**config.mk**
```make
export PLATFORM = asap7
export DESIGN_NAME = mips_multicycle_control
export DESIGN_NICKNAME = d
export VERILOG_FILES = /design/src/rtl/mips_ctrl_pkg.sv /design/src/rtl/mips_ctrl_wait_timer.sv /design/src/rtl/mips_multicycle_control.sv
export SDC_FILE = /design/constraint.sdc
export NUM_CORES = 1
export LEC_CHECK = 0
export ABC_CLOCK_PERIOD_IN_PS = 360
export BUFFER_PORTS_ARGS = -buffer_cell BUFx4_ASAP7_75t_R
export CORE_UTILIZATION = 54
export CORNER = TC
export CTS_BUF_LIST = BUFx8_ASAP7_75t_R
export DETAILED_ROUTE_END_ITERATION = 12
export PLACE_DENSITY = 0.94
export SLEW_MARGIN = 20
export SYNTH_ARGS = -nofsm -noshare
export SYNTH_HDL_FRONTEND = slang
export SYNTH_SLANG_ARGS = --single-unit
```
**constraint.sdc**
```tcl
# times in ps, capacitances in fF
create_clock -name clk -period 360 [get_ports clk]
set_input_delay 36 -clock clk [delete_from_list [all_inputs] [get_ports clk]]
set_output_delay 36 -clock clk [all_outputs]
set_load 1 [all_outputs]
```
**src/rtl/mips_ctrl_pkg.sv**
```systemverilog
// Shared types and encodings for the multicycle MIPS sequencing controller.
package mips_ctrl_pkg;

    // Controller states; the numeric value is what the debug state port shows.
    typedef enum logic [3:0] {
        FETCH     = 4'd0,
        DECODE    = 4'd1,
        MEM_ADDR  = 4'd2,
        MEM_READ  = 4'd3,
        MEM_WB    = 4'd4,
        MEM_WRITE = 4'd5,
        R_EXEC    = 4'd6,
        R_WB      = 4'd7,
        I_EXEC    = 4'd8,
        I_WB      = 4'd9,
        BRANCH    = 4'd10,
        JUMP      = 4'd11,
        JAL       = 4'd12,
        JR        = 4'd13
    } ctrlState_e;

    // Primary opcodes (IR[31:26]).
    localparam logic [5:0] OP_RTYPE = 6'h00;
    localparam logic [5:0] OP_J     = 6'h02;
    localparam logic [5:0] OP_JAL   = 6'h03;
    localparam logic [5:0] OP_BEQ   = 6'h04;
    localparam logic [5:0] OP_BNE   = 6'h05;
    localparam logic [5:0] OP_ADDI  = 6'h08;
    localparam logic [5:0] OP_ANDI  = 6'h0C;
    localparam logic [5:0] OP_ORI   = 6'h0D;
    localparam logic [5:0] OP_LUI   = 6'h0F;
    localparam logic [5:0] OP_LW    = 6'h23;
    localparam logic [5:0] OP_SW    = 6'h2B;

    // R-type function codes (IR[5:0]).
    localparam logic [5:0] FN_SLL = 6'h00;
    localparam logic [5:0] FN_SRL = 6'h02;
    localparam logic [5:0] FN_JR  = 6'h08;
    localparam logic [5:0] FN_ADD = 6'h20;
    localparam logic [5:0] FN_SUB = 6'h22;
    localparam logic [5:0] FN_AND = 6'h24;
    localparam logic [5:0] FN_OR  = 6'h25;
    localparam logic [5:0] FN_NOR = 6'h27;

    // ALU operation codes; RTYPE tells the ALU decoder to look at funct.
    localparam logic [2:0] ALU_ADD   = 3'b000;
    localparam logic [2:0] ALU_SUB   = 3'b001;
    localparam logic [2:0] ALU_OR    = 3'b010;
    localparam logic [2:0] ALU_AND   = 3'b011;
    localparam logic [2:0] ALU_LUI   = 3'b100;
    localparam logic [2:0] ALU_RTYPE = 3'b111;

    // PC source select.
    localparam logic [1:0] PCSRC_ALU    = 2'b00;
    localparam logic [1:0] PCSRC_ALUOUT = 2'b01;
    localparam logic [1:0] PCSRC_JUMP   = 2'b10;
    localparam logic [1:0] PCSRC_REGA   = 2'b11;

    // ALU operand A select.
    localparam logic [1:0] SRCA_PC    = 2'b00;
    localparam logic [1:0] SRCA_REGA  = 2'b01;
    localparam logic [1:0] SRCA_SHAMT = 2'b10;

    // ALU operand B select.
    localparam logic [1:0] SRCB_REGB    = 2'b00;
    localparam logic [1:0] SRCB_FOUR    = 2'b01;
    localparam logic [1:0] SRCB_IMM     = 2'b10;
    localparam logic [1:0] SRCB_IMM_SH2 = 2'b11;

    // Register-file destination select.
    localparam logic [1:0] DST_RT = 2'b00;
    localparam logic [1:0] DST_RD = 2'b01;
    localparam logic [1:0] DST_RA = 2'b10;

    // Register-file write-data select.
    localparam logic [1:0] M2R_ALUOUT = 2'b00;
    localparam logic [1:0] M2R_MDR    = 2'b01;
    localparam logic [1:0] M2R_PC     = 2'b10;

    // R-type functions executed through R_EXEC/R_WB (jr has its own path).
    function automatic logic isRFunctOk(input logic [5:0] fn);
        return (fn == FN_ADD) || (fn == FN_SUB) || (fn == FN_AND) ||
               (fn == FN_OR)  || (fn == FN_NOR) || (fn == FN_SLL) ||
               (fn == FN_SRL);
    endfunction

    // Shifts take operand A from the shamt field instead of regA.
    function automatic logic isShift(input logic [5:0] fn);
        return (fn == FN_SLL) || (fn == FN_SRL);
    endfunction

    // ALU operation for the immediate-format arithmetic/logic opcodes.
    function automatic logic [2:0] immAluOp(input logic [5:0] op);
        logic [2:0] code;
        code = ALU_ADD;
        case (op)
            OP_ANDI: code = ALU_AND;
            OP_ORI:  code = ALU_OR;
            OP_LUI:  code = ALU_LUI;
            default: code = ALU_ADD;
        endcase
        return code;
    endfunction

endpackage

```
**src/rtl/mips_ctrl_wait_timer.sv**
```systemverilog
// Memory wait counter: counts stalled cycles of a pending request and flags
// a timeout on the MEM_TIMEOUT-th stalled cycle (MEM_TIMEOUT = 0 disables it).
module mips_ctrl_wait_timer
#(
    parameter int MEM_TIMEOUT = 16
)
(
    input  logic clk,
    input  logic reset,
    input  logic pending,
    input  logic ready,
    input  logic clear,
    output logic waiting,
    output logic timeout
);

    // One spare code above MEM_TIMEOUT so the count can saturate safely.
    localparam int CW = $clog2(MEM_TIMEOUT + 2);
    localparam logic [CW-1:0] CNT_MAX = {CW{1'b1}};
    localparam logic [CW-1:0] LIMIT   = CW'((MEM_TIMEOUT > 0) ? MEM_TIMEOUT - 1 : 0);

    logic [CW-1:0] waitCount;
    logic          stall;

    assign stall   = pending & ~ready;
    // waitCount holds the stalls already seen, so LIMIT marks the final one.
    assign timeout = (MEM_TIMEOUT > 0) && stall && (waitCount == LIMIT);
    // Non-zero count means a request is already in flight.
    assign waiting = (waitCount != '0);

    // Count stalled cycles; restart on any state change or after a timeout.
    always_ff @(posedge clk or negedge reset) begin
        if (!reset) begin
            waitCount <= '0;
        end else if (clear || timeout) begin
            waitCount <= '0;
        end else if (stall && (waitCount != CNT_MAX)) begin
            waitCount <= waitCount + 1'b1;
        end
    end

endmodule

```
**src/rtl/mips_multicycle_control.sv**
```systemverilog
// Multicycle MIPS sequencing controller. Moore-style decode of the datapath
// selects from the current state; only the memory-completion side effects
// (FETCH ir_write/pc_en, memory-state advance, MEM_WRITE retire) look at
// mem_ready. A memory request is pending while mem_read/mem_write is high;
// mem_ready completes it in the same cycle and is ignored otherwise.
module mips_multicycle_control
    import mips_ctrl_pkg::*;
#(
    parameter int MEM_TIMEOUT = 16,
    parameter int STATE_BITS  = 4
)
(
    input  logic                  clk,
    input  logic                  reset,
    input  logic                  run,
    input  logic [5:0]            opcode,
    input  logic [5:0]            funct,
    input  logic                  zero,
    input  logic                  mem_ready,
    output logic                  mem_read,
    output logic                  mem_write,
    output logic                  i_or_d,
    output logic                  ir_write,
    output logic                  pc_en,
    output logic [1:0]            pc_source,
    output logic [1:0]            alu_src_a,
    output logic [1:0]            alu_src_b,
    output logic [2:0]            alu_op,
    output logic                  reg_write,
    output logic [1:0]            reg_dst,
    output logic [1:0]            mem_to_reg,
    output logic                  instr_retired,
    output logic                  illegal_op,
    output logic                  bus_error,
    output logic [STATE_BITS-1:0] state
);

    ctrlState_e curState;
    ctrlState_e nextState;
    logic       waiting;
    logic       timeout;
    logic       reqPending;
    logic       stateChange;

    // A fetch that already started keeps going even if run drops meanwhile.
    assign reqPending = reset &&
                        (((curState == FETCH) && (run || waiting)) ||
                         (curState == MEM_READ) || (curState == MEM_WRITE));

    assign stateChange = (nextState != curState);
    assign state       = STATE_BITS'(curState);

    mips_ctrl_wait_timer #(
        .MEM_TIMEOUT (MEM_TIMEOUT)
    ) u_waitTimer (
        .clk     (clk),
        .reset   (reset),
        .pending (reqPending),
        .ready   (mem_ready),
        .clear   (stateChange),
        .waiting (waiting),
        .timeout (timeout)
    );

    // State register.
    always_ff @(posedge clk or negedge reset) begin
        if (!reset) begin
            curState <= FETCH;
        end else begin
            curState <= nextState;
        end
    end

    // Next-state and output decode; outputs held at idle values while in reset.
    always_comb begin
        nextState     = curState;
        mem_read      = 1'b0;
        mem_write     = 1'b0;
        i_or_d        = 1'b0;
        ir_write      = 1'b0;
        pc_en         = 1'b0;
        pc_source     = PCSRC_ALU;
        alu_src_a     = SRCA_PC;
        alu_src_b     = SRCB_FOUR;
        alu_op        = ALU_ADD;
        reg_write     = 1'b0;
        reg_dst       = DST_RT;
        mem_to_reg    = M2R_ALUOUT;
        instr_retired = 1'b0;
        illegal_op    = 1'b0;
        bus_error     = 1'b0;

        if (reset) begin
            case (curState)
                FETCH: begin
                    // PC + 4 is computed by the ALU while the instruction reads.
                    if (reqPending) begin
                        mem_read = 1'b1;
                        if (mem_ready) begin
                            ir_write  = 1'b1;
                            pc_en     = 1'b1;
                            nextState = DECODE;
                        end
                    end
                end

                DECODE: begin
                    // Precompute the branch target into ALUOut.
                    alu_src_b = SRCB_IMM_SH2;
                    case (opcode)
                        OP_RTYPE: begin
                            if (funct == FN_JR) begin
                                nextState = JR;
                            end else if (isRFunctOk(funct)) begin
                                nextState = R_EXEC;
                            end else begin
                                illegal_op = 1'b1;
                                nextState  = FETCH;
                            end
                        end
                        OP_LW, OP_SW:                    nextState = MEM_ADDR;
                        OP_ADDI, OP_ANDI, OP_ORI, OP_LUI: nextState = I_EXEC;
                        OP_BEQ, OP_BNE:                  nextState = BRANCH;
                        OP_J:                            nextState = JUMP;
                        OP_JAL:                          nextState = JAL;
                        default: begin
                            illegal_op = 1'b1;
                            nextState  = FETCH;
                        end
                    endcase
                end

                R_EXEC: begin
                    alu_src_a = isShift(funct) ? SRCA_SHAMT : SRCA_REGA;
                    alu_src_b = SRCB_REGB;
                    alu_op    = ALU_RTYPE;
                    nextState = R_WB;
                end

                R_WB: begin
                    reg_write     = 1'b1;
                    reg_dst       = DST_RD;
                    mem_to_reg    = M2R_ALUOUT;
                    instr_retired = 1'b1;
                    nextState     = FETCH;
                end

                I_EXEC: begin
                    alu_src_a = SRCA_REGA;
                    alu_src_b = SRCB_IMM;
                    alu_op    = immAluOp(opcode);
                    nextState = I_WB;
                end

                I_WB: begin
                    reg_write     = 1'b1;
                    reg_dst       = DST_RT;
                    mem_to_reg    = M2R_ALUOUT;
                    instr_retired = 1'b1;
                    nextState     = FETCH;
                end

                MEM_ADDR: begin
                    alu_src_a = SRCA_REGA;
                    alu_src_b = SRCB_IMM;
                    alu_op    = ALU_ADD;
                    nextState = (opcode == OP_LW) ? MEM_READ : MEM_WRITE;
                end

                MEM_READ: begin
                    mem_read = 1'b1;
                    i_or_d   = 1'b1;
                    if (mem_ready) begin
                        nextState = MEM_WB;
                    end
                end

                MEM_WB: begin
                    reg_write     = 1'b1;
                    reg_dst       = DST_RT;
                    mem_to_reg    = M2R_MDR;
                    instr_retired = 1'b1;
                    nextState     = FETCH;
                end

                MEM_WRITE: begin
                    mem_write = 1'b1;
                    i_or_d    = 1'b1;
                    if (mem_ready) begin
                        instr_retired = 1'b1;
                        nextState     = FETCH;
                    end
                end

                BRANCH: begin
                    // Condition resolved here so the PC only loads when taken.
                    alu_src_a     = SRCA_REGA;
                    alu_src_b     = SRCB_REGB;
                    alu_op        = ALU_SUB;
                    pc_source     = PCSRC_ALUOUT;
                    pc_en         = ((opcode == OP_BEQ) && zero) ||
                                    ((opcode == OP_BNE) && !zero);
                    instr_retired = 1'b1;
                    nextState     = FETCH;
                end

                JUMP: begin
                    pc_source     = PCSRC_JUMP;
                    pc_en         = 1'b1;
                    instr_retired = 1'b1;
                    nextState     = FETCH;
                end

                JAL: begin
                    // Link address is the already incremented PC.
                    pc_source     = PCSRC_JUMP;
                    pc_en         = 1'b1;
                    reg_write     = 1'b1;
                    reg_dst       = DST_RA;
                    mem_to_reg    = M2R_PC;
                    instr_retired = 1'b1;
                    nextState     = FETCH;
                end

                JR: begin
                    pc_source     = PCSRC_REGA;
                    pc_en         = 1'b1;
                    instr_retired = 1'b1;
                    nextState     = FETCH;
                end

                default: begin
                    nextState = FETCH;
                end
            endcase

            // Stuck memory: drop the request and restart from FETCH.
            if (timeout) begin
                bus_error = 1'b1;
                nextState = FETCH;
            end
        end
    end

endmodule

```
==> results of run 1 <==
==> repair_timing <==
item                                    in CTS  in global routing
setup buffers                                0                  3
hold buffers                                 0                  0
endpoints found under the setup margin       0                  5
==> kinds of logic (layout without fill, tap and decap cells) <==
logic type	count (synthesis)	count (layout)	share of synthesized area [%]
AOI/OAI and AO/OA	52	52	30.49
xor gates and xnor gates	4	4	3.413
buffers and inverters	28	80	9.232
DFF	9	9	18.15
other	1	9	0.2327
and+or+nand+nor	78	78	38.48
==> state kept, by name, summed over array words and instances, names as in the netlist <==
| signal | cells |
|---|---|
| u_waitTimer.waitCount | 5 |
| state | 4 |
==> layout make-up <==
cell class                      count  share of cell area (%)
Clock buffer                        3                   2.041
Clock inverter                      1                  0.2268
Inverter                           20                   3.855
Multi-Input combinational cell    134                   52.89
Sequential cell                     9                   13.27
Tap cell                           42                   4.762
Tie cell                            9                   1.531
Timing Repair Buffer               56                   21.43
==> routing by layer <==
metal | global-route usage (%) | wire length, µm
M2 | 22.54 | 157
M3 | 19.15 | 225
M4 | 3.099 | 75
M5 | 3.571 | 23
M6 | 0 | 0
M7 | 0 | 0
==> synth_stat cells (2+ instances only) <==
cell type	number	area (µm²)
AND2x2	24	2.100
AO21x1	16	1.400
INVx1	16	0.6998
AND3x1	13	1.137
NOR2x1	12	1.050
OA21x2	11	1.123
DFFASRHQNx1	9	3.412
OA211x2	8	0.9331
OR3x1	8	0.6998
NAND2x1	6	0.5249
OAI21x1	6	0.6998
BUFx2	5	0.3645
AND4x1	3	0.3062
AND5x1	3	0.3499
AO32x1	3	0.3499
XOR2x2	3	0.4811
AND2x4	2	0.2916
AO221x1	2	0.2916
BUFx4f	2	0.2333
INVx2	2	0.1166
INVx4	2	0.1750
OR2x2	2	0.1750
OR5x1	2	0.2333
==> worst paths after layout <==
path	startpoint	to	cells after the start
max	state[0]	u_waitTimer.waitCount[4]	8
min	reset	u_waitTimer.waitCount[4]	2
max reg2reg	state[0]	u_waitTimer.waitCount[4]	8
min reg2reg	state[0]	state[0]	1
max in group asynchronous	reset	state[3]	2
min in group clk	mem_ready	u_waitTimer.waitCount[0]	3
==> power breakdown <==
part	total, mW	switching (mW)	internal, mW	leakage [nW]
Clock	0.0418	0.0130	0.0288	0.767
Sequential	0.0399	0.0113	0.0286	1.34
Combinational	0.146	0.0706	0.0757	25.1
Total	0.228	0.0949	0.133	27.2
==> per-stage QoR <==
step,hold WS [ps],instances,area [µm²]
floorplan,14.84,180,19.14
global placement,65.77,267,24.87
detailed placement,65.97,267,24.87
CTS,21.37,271,25.46
global route,22.35,274,25.72
finish,21.03,274,25.72
==> critical path, stage by stage, from the launching register on <==
cell	delay (ps)
DFFASRHQNx1	83
AND2x4	31
AND3x1	33
AOI22x1	22
OA21x2	29
OA211x2	37
OR4x1	39
AOI221x1	32
AND2x2	30
==> results by group, run 1 <==
Status
  – Run status: finished clean

STA
  – Share of the clock period used by the worst path: a little over nine tenths
  – Worst relative slew slack: 74.35%
  – Final setup TNS: 0 ps
  – Hold Fails Final Rpt: 0
  – Max-slew violations: 0
  – Min Clock Period, post-route: approximately 350 ps
  – Peak Freq: roughly 2800 MHz
  – # setup viols final: 0
  – Final worst setup slack: 6.931 ps
  – Post-Route Skew: roughly 1 ps
  – Actual slew at the worst max-slew pin: 82.07 ps
  – RSZ-0062 raised after global routing: no

Setup path
  – Worst reg2reg setup slack: about 6.9 ps
  – Startpoint type of the worst setup path: flip-flop
  – Kind of critical path: reg -> reg
  – Crit path DAT: around 380 ps
  – Crit path required time: between 300 and 400 ps
  – Crit Path Max Fanout: 5
  – Critical path endpoint category: flip-flop

Drt
  – Via density per instance: 6.869
  – Post-route ant nets: 0
  – Drt drc: 0
  – First-pass DRT Iterations: 2
  – 1st-iter DRT viols: 49
  – Detailed Route WL: 482 µm
  – Detailed-route via count: 1882
  – WL/cell: between 1.5 and 2 µm

Floorplanning
  – Horiz. Die Dim: about 7.9 µm
  – Core Area: ~33 µm²
  – Row cnt: 21
  – I/O pin total: between 40 and 50
  – DIE AREA: 62.39 µm²
  – Initial core utilization: approximately 57%
  – Die Ht: about 7.9 µm

Final layout
  – N_diodes: 0
  – Fill count: approximately 170
  – Final Net Count: 250
  – Commonest non-fill, non-tap cells in the layout: BUFx4 (42), AND2x2 (24), INVx1 (16), AO21x1 (16), BUFx3 (14)
  – Most common cell after layout, fill and taps aside: BUFx4
  – Seq. cell area: ~3.4 µm²
  – Share of cells above drive strength 1: between 50% and 60%
  – Area of the multi-input gates: between 10 and 15 µm²
  – Post-layout util: ~78%
  – Area growth from synthesis to layout: 36.85%

Power and ir drop
  – Max IR drop VDD: approximately 0.0074 V
  – Static Leak: approximately 27 nW
  – Pwr dens: 8866 mW/mm²
  – Final Power: around 0.23 mW

Synth
  – Synthesized instance count: 172
  – Synth unique cells: 35
  – Post-Syn Area: approximately 19 µm²
  – Sequential share of the synthesized area: 18.15%
  – Yosys reg bits: 9
  – Main flop type after synthesis: DFFASRHQNx1
  – Async SR Flop Fraction: 100.0%
  – Total number of yosys warnings: 1
  – Avg Cell Area, Syn: ~0.11 µm²

Clock tree
  – CTS max path bufs: 2
  – Clk slew on worst S/H paths: 11 ps
  – H-tree Lvls: 1
  – CTS root buffer: BUFx8
  – Clock tree sinks: 9
  – Cells resized by post-CTS repair: 0
  – Total CTS buffers: 3
  – Clock Latency Late Sink: about 42 ps
  – CTS tree: built

Place
  – Pre-CTS worst setup slack: between 4 and 5 ps
  – Global placement routability congestion: around 0.5
  – IO Port Bufs: 42
  – HPWL Detailed: just under 400 µm

Flow run
  – Max-cap violations: 0

Global route
  – Largest net degree at the start of global routing: 22
  – Vias in the first global route: 1660
  – First-pass GRT wire length: between 700 and 800 µm
  – Total gr overflow: 0
  – GRT Util Overall: 9.858%

Min path
  – Worst hold path class: in -> async
(Power assumes the default switching activity.)
==> inputs of run 2 (changes only) <==
Settings changed: PLACE_DENSITY 0.94 to 0.88.
==> run 2 against run 1 <==
Against the previous run: cell area down 0.11%; combinational power up 5%; die area unchanged; clock skew up 0.18 ps; setup slack worse by 0.68 ps; global-route usage up 0.30 points; clock-buffer cell count unchanged; total power up 1.5%; largest cell class unchanged.
==> results by group, run 2 (same netlist as run 1, synthesis figures left out) <==
STA
  – Min Clock Period, post-route: 353.7 ps (+0.6782 ps)
  – Final setup TNS: 0 ps (unchanged)
  – Worst relative slew slack: 79.83% (+5.5 points)
  – RSZ-0062 raised after global routing: no
  – Max-slew violations: 0 (unchanged)
  – Hold Fails Final Rpt: 0 (unchanged)
  – Share of the clock period used by the worst path: 98.26% (+0.19 points)
  – # setup viols final: 0 (unchanged)
  – Post-Route Skew: 1.175 ps (+0.1773 ps)
  – Peak Freq: 2827 MHz (-0.19%)
  – Actual slew at the worst max-slew pin: 64.54 ps (-17.53 ps)

Drt
  – Via density per instance: 6.744 (-1.8%)
  – 1st-iter DRT viols: 48 (-2.0%)
  – Drt drc: 0 (unchanged)
  – First-pass DRT Iterations: 2 (unchanged)
  – WL/cell: 1.773 µm (+0.78%)
  – Detailed Route WL: 484 µm (+0.41%)
  – Detailed-route via count: 1841 (-2.2%)
  – Post-route ant nets: 0 (unchanged)

Clock tree
  – Clk slew on worst S/H paths: 11 ps (about the same)
  – Clock Latency Late Sink: 42 ps (about the same)
  – CTS tree: built
  – Total CTS buffers: 3 (unchanged)
  – CTS root buffer: BUFx8
  – H-tree Lvls: 1 (unchanged)
  – CTS max path bufs: 2 (unchanged)
  – Clock tree sinks: 9 (unchanged)
  – Cts hold-fix bufs: 0 (unchanged)

Place
  – Global placement routability congestion: 0.5459 (+7.2%)
  – IO Port Bufs: 42 (unchanged)
  – Cells after DPL: 268 (+0.37%)
  – HPWL Detailed: 402.3 µm (+3.5%)

Flow run
  – Max-cap violations: 0 (unchanged)

Final layout
  – Final Net Count: 249 (-0.40%)
  – N_diodes: 0 (unchanged)
  – Layout Cells excl Fill: 273 (-0.36%)
  – Share of cells above drive strength 1: 51.08% (-0.21 points)
  – Area growth from synthesis to layout: 36.69%
  – Largest register by flop count: u_waitTimer.waitCount
  – Commonest non-fill, non-tap cells in the layout: BUFx4 (42), AND2x2 (24), INVx1 (16), AO21x1 (16), AND3x1 (13)
  – Most common cell after layout, fill and taps aside: BUFx4
  – Max FFs per register: 5 (unchanged)
  – Post-layout util: 77.69% (-0.088 points)

Setup path
  – Worst reg2reg setup slack: 6 ps (about the same)
  – Worst path cell trace: OR3x1 -> OR2x2 -> OR3x1 -> OA21x2 -> OA211x2 -> OR4x1 -> AOI221x1 -> AND2x2
  – Crit path DAT: 380 ps (about the same)
  – Startpoint type of the worst setup path: flip-flop
  – Crit path top cell by count: OR3x1
  – Crit path required time: 386 ps (about the same)
  – Slowest stage delay, CP: 70 ps (-13 ps)
  – Critical path endpoint category: flip-flop
  – Crit-path slowest cell: DFFASRHQNx1
  – Kind of critical path: reg -> reg
  – Crit Path Max Fanout: 5 (unchanged)

Global route
  – GRT Util Overall: 10.16% (+0.30 points)
  – M4 usage: 4.063% (+0.96 points)
  – Largest net degree at the start of global routing: 22 (unchanged)
  – First-pass GRT wire length: 793 µm (+4.1%)
  – GRT busiest layer: M3
  – Total gr overflow: 0 (unchanged)
  – M3 Resource Use GR: 22.18% (+3.0 points)
  – M2 usage: 19.85% (-2.7 points)
  – Vias in the first global route: 1759 (+6.0%)

Power and ir drop
  – Final Power: 0.2315 mW (+1.5%)
  – Max IR drop VDD: 0.008561 V (+16%)
  – Clock power share: 17.8% (-0.5 points)
  – Sw frac: 41.24% (-0.37 points)
  – Pwr dens: 9011 mW/mm² (+1.6%)
  – Combinational power share: 66.0% (+1.8 points)
  – Sequential Power Share: 16.2% (-1.3 points)
  – Power Internal: 0.1360 mW (+2.2%)
  – Sw power: 0.09547 mW (+0.62%)
  – Static Leak: 27.14 nW (-0.15%)

Floorplanning
  – Row cnt: 21 (unchanged)
  – Die Ht: 7.899 µm (unchanged)
  – Horiz. Die Dim: 7.899 µm (unchanged)
  – I/O pin total: 43 (unchanged)
  – Core Area: 33.07 µm² (unchanged)
  – Initial core utilization: 56.84% (unchanged)
  – DIE AREA: 62.39 µm² (unchanged)

Min path
  – Worst hold path class: in -> async

Status
  – Run status: finished clean
-- run 2: cell types whose count changed in the layout (fill, tap and decap cells not counted) --
cell and delta:
BUFx6f +1, BUFx3 -2
-- run 2: through the flow --
step                      area, µm²  hold slack [ps]  setup WS [ps]
after floorplan               19.14            14.84          12.74
after global placement        25.02            65.58          18.49
after detailed placement      25.02            65.61          12.10
after CTS                     25.60            21.46          10.29
after global routing          25.69            20.48          2.022
final                         25.69            20.30          6.253
-- run 2: critical path: cells and delay by family, from the launching register on --
kind               cells  cell delay [ps]
DFF                    1               70
and+or+nand+nor        5              172
AOI/OAI and AO/OA      3               96
-- run 2: layout make-up --
cell class / count / area, µm²
Clock buffer: 3 / 0.5249
Clock inverter: 1 / 0.05832
Tie cell: 9 / 0.3937
Timing Repair Buffer: 55 / 5.482
Sequential cell: 9 / 3.412
Inverter: 20 / 0.9914
Multi-Input combinational cell: 134 / 13.60
Tap cell: 42 / 1.225
Fill cell: 176 / 7.377
-- run 2: power by group through the flow --
stage	logic (mW)	clock network [mW]	registers, mW
finish	0.153	0.0413	0.0374
floorplan	0.105	0	0.0348
global placement	0.147	0	0.0376
CTS	0.150	0.0415	0.0374
detailed placement	0.149	0	0.0377
global route	0.159	0.0430	0.0378
-- run 2: path summary, 6_finish.rpt --
kind / startpoint / to / depth (start not counted)
worst max-delay path: u_waitTimer.waitCount[1] / u_waitTimer.waitCount[4] / 8
worst min register to register: u_waitTimer.waitCount[3] / u_waitTimer.waitCount[3] / 2
worst max register to register: u_waitTimer.waitCount[1] / u_waitTimer.waitCount[4] / 8
max in group asynchronous: reset / state[1] / 2
min in group clk: mem_ready / u_waitTimer.waitCount[0] / 3
worst min-delay path: reset / u_waitTimer.waitCount[4] / 2
-- run 2: what timing repair did --
action,4_1_cts,5_1_grt
endpoints found under the setup margin,0,1
setup buffers,0,1
gates resized for setup,0,0
-- run 2: metal layers --
metal	share of wire, %	vias up	wire [µm]
M1	-	716	-
M7	0	-	0
M3	51	128	247
M6	0	0	0
M5	5.2	0	25
M2	31	973	149
M4	13	24	62
==> inputs of run 3 (changes only) <==
Settings changed: ABC_CLOCK_PERIOD_IN_PS 360 to 370, PLACE_DENSITY 0.88 to 0.83.
Clock period 360 ps to 370 ps, I/O delays scaled along.
==> run 3 against run 2 <==
Against the previous run: global-route usage down 0.30 points; sequential cell count did not move; utilization shrank 1.0 points.
==> results by group, run 3 (same netlist as run 1, synthesis figures left out) <==
Final layout
  – Area growth from synthesis to layout: 34.91%
  – Final Net Count: 246 (-1.2%)
  – Commonest non-fill, non-tap cells in the layout: BUFx4 (42), AND2x2 (24), INVx1 (17)
  – N_diodes: 0 (unchanged)
  – Layout Cells excl Fill: 270 (-1.1%)
  – Most common cell after layout, fill and taps aside: BUFx4
  – Post-layout util: 76.68% (-1.0 points)
  – Largest register by flop count: u_waitTimer.waitCount
  – Share of cells above drive strength 1: 50.00% (-1.1 points)
  – Max FFs per register: 5 (unchanged)

Drt
  – 1st-iter DRT viols: 35 (-27%)
  – Wl on M2: 152 µm (+2.0%)
  – WL M3: 241 µm (-2.4%)
  – First-pass DRT Iterations: 4 (+2)
  – Post-route ant nets: 0 (unchanged)
  – WL/cell: 1.778 µm (+0.28%)
  – Drt drc: 0 (unchanged)
  – Detailed Route WL: 480 µm (-0.83%)
  – Via density per instance: 6.696 (-0.70%)
  – WL M4: 62 µm (unchanged)
  – Detailed-route via count: 1808 (-1.8%)

Floorplanning
  – Horiz. Die Dim: 7.899 µm (unchanged)
  – Die Ht: 7.899 µm (unchanged)
  – Core Area: 33.07 µm² (unchanged)
  – Initial core utilization: 56.84% (unchanged)
  – DIE AREA: 62.39 µm² (unchanged)
  – I/O pin total: 43 (unchanged)
  – Row cnt: 21 (unchanged)

STA
  – Final setup TNS: 0 ps (unchanged)
  – # setup viols final: 0 (unchanged)
  – Share of the clock period used by the worst path: 96.62% (-1.6 points)
  – Min Clock Period, post-route: 357.5 ps (+3.735 ps)
  – Max-slew violations: 0 (unchanged)
  – Worst relative slew slack: 77.56% (-2.3 points)
  – Peak Freq: 2797 MHz (-1.0%)
  – Post-Route Skew: 1.015 ps (-0.1603 ps)
  – Hold Fails Final Rpt: 0 (unchanged)
  – Actual slew at the worst max-slew pin: 71.80 ps (+7.258 ps)
  – RSZ-0062 raised after global routing: no

Clock tree
  – Clock tree sinks: 9 (unchanged)
  – CTS tree: built
  – H-tree Lvls: 1 (unchanged)
  – Cts hold-fix bufs: 0 (unchanged)
  – CTS max path bufs: 2 (unchanged)
  – Cells resized by post-CTS repair: 0 (unchanged)
  – CTS root buffer: BUFx8
  – Clk slew on worst S/H paths: 11 ps (about the same)
  – Postcts setup bufs: 0 (unchanged)
  – Total CTS buffers: 3 (unchanged)
  – Clock Latency Late Sink: 42 ps (about the same)

Setup path
  – Kind of critical path: reg -> reg
  – Crit path DAT: 383 ps (+3 ps)
  – Crit Path Max Fanout: 5 (unchanged)
  – Crit-path slowest cell: DFFASRHQNx1
  – Worst r2r src: u_waitTimer.waitCount[0]
  – Slowest stage delay, CP: 70 ps (about the same)
  – Critical path endpoint category: flip-flop
  – Startpoint type of the worst setup path: flip-flop
  – Worst path cell trace: INVx1 -> OR5x1 -> AND3x2 -> OR3x1 -> OA211x2 -> OR4x1 -> AOI221x1 -> AND2x2
  – Crit path required time: 395 ps (+9 ps)
  – Critical path launch point: u_waitTimer.waitCount[0]

Place
  – IO Port Bufs: 42 (unchanged)
  – Cells after DPL: 266 (-0.75%)
  – HPWL Detailed: 400.2 µm (-0.52%)
  – Global placement routability congestion: 0.5321 (-2.5%)

Global route
  – GRT Util Overall: 9.854% (-0.30 points)
  – Largest net degree at the start of global routing: 22 (unchanged)
  – Vias in the first global route: 1693 (-3.8%)
  – First-pass GRT wire length: 767 µm (-3.3%)
  – Total gr overflow: 0 (unchanged)

Flow run
  – Max-cap violations: 0 (unchanged)

Power and ir drop
  – Static Leak: 26.46 nW (-2.5%)
  – Pwr dens: 8549 mW/mm² (-5.1%)
  – Max IR drop VDD: 0.005928 V (-31%)

Status
  – Run status: finished clean

Min path
  – Worst hold path class: in -> async
-- run 3: changes by cell type in the layout (fill, tap and decap cells not counted), sizes merged --
cell	before	now
BUF	58	55
-- run 3: per-stage QoR --
stage | setup WS (ps) | power [mW] | hold WS [ps] | area [µm²]
2_1_floorplan | 22.74 | 0.1364 | 15.84 | 19.14
3_3_place_gp | 22.19 | 0.1739 | 66.25 | 24.79
3_5_place_dp | 17.20 | 0.1761 | 66.69 | 24.79
4_1_cts | 14.43 | 0.2164 | 22.65 | 25.35
5_1_grt | 6.670 | 0.2240 | 22.94 | 25.35
6_report | 12.52 | 0.2168 | 21.50 | 25.35
-- run 3: per-layer routing --
layer / vias up / share of wire, % / track usage (%)
M1: 710 / - / -
M2: 936 / 32 / 19.76
M3: 135 / 50 / 20.80
M4: 27 / 13 / 3.719
M5: 0 / 5.0 / 3.857
M6: 0 / 0 / 0
M7: - / 0 / 0
-- run 3: power by group --
group | internal (mW) | total [mW] | leakage, nW | switching [mW]
Sequential | 0.0278 | 0.0382 | 1.34 | 0.0103
Combinational | 0.0703 | 0.139 | 24.4 | 0.0687
Clock | 0.0279 | 0.0395 | 0.742 | 0.0117
-- run 3: path summary, 6_finish.rpt --
path | cells after the start | endpoint | slack [ps]
setup / recovery | 8 | u_waitTimer.waitCount[4] | 13
hold / removal | 2 | state[0] | 22
setup reg to reg | 8 | u_waitTimer.waitCount[4] | 13
hold reg to reg | 2 | u_waitTimer.waitCount[3] | 79
max in group asynchronous | 2 | state[2] | 331
min in group clk | 3 | u_waitTimer.waitCount[0] | 42
-- run 3: area by class of cell --
class | count | area (µm²)
inverters | 20 | 0.9914
repair buffers | 52 | 5.161
well taps | 42 | 1.225
tie cells | 9 | 0.3937
flip-flops and latches | 9 | 3.412
fillers | 191 | 7.713
clock buffers | 3 | 0.5249
multi-input cells | 134 | 13.60
clock inverters | 1 | 0.04374
-- run 3: critical path: cells and delay by family (launching register included) --
family	cells	cell delay (ps)
AOI/OAI and AO/OA	2	64
buffers and inverters	1	20
DFF	1	70
and+or+nand+nor	5	185
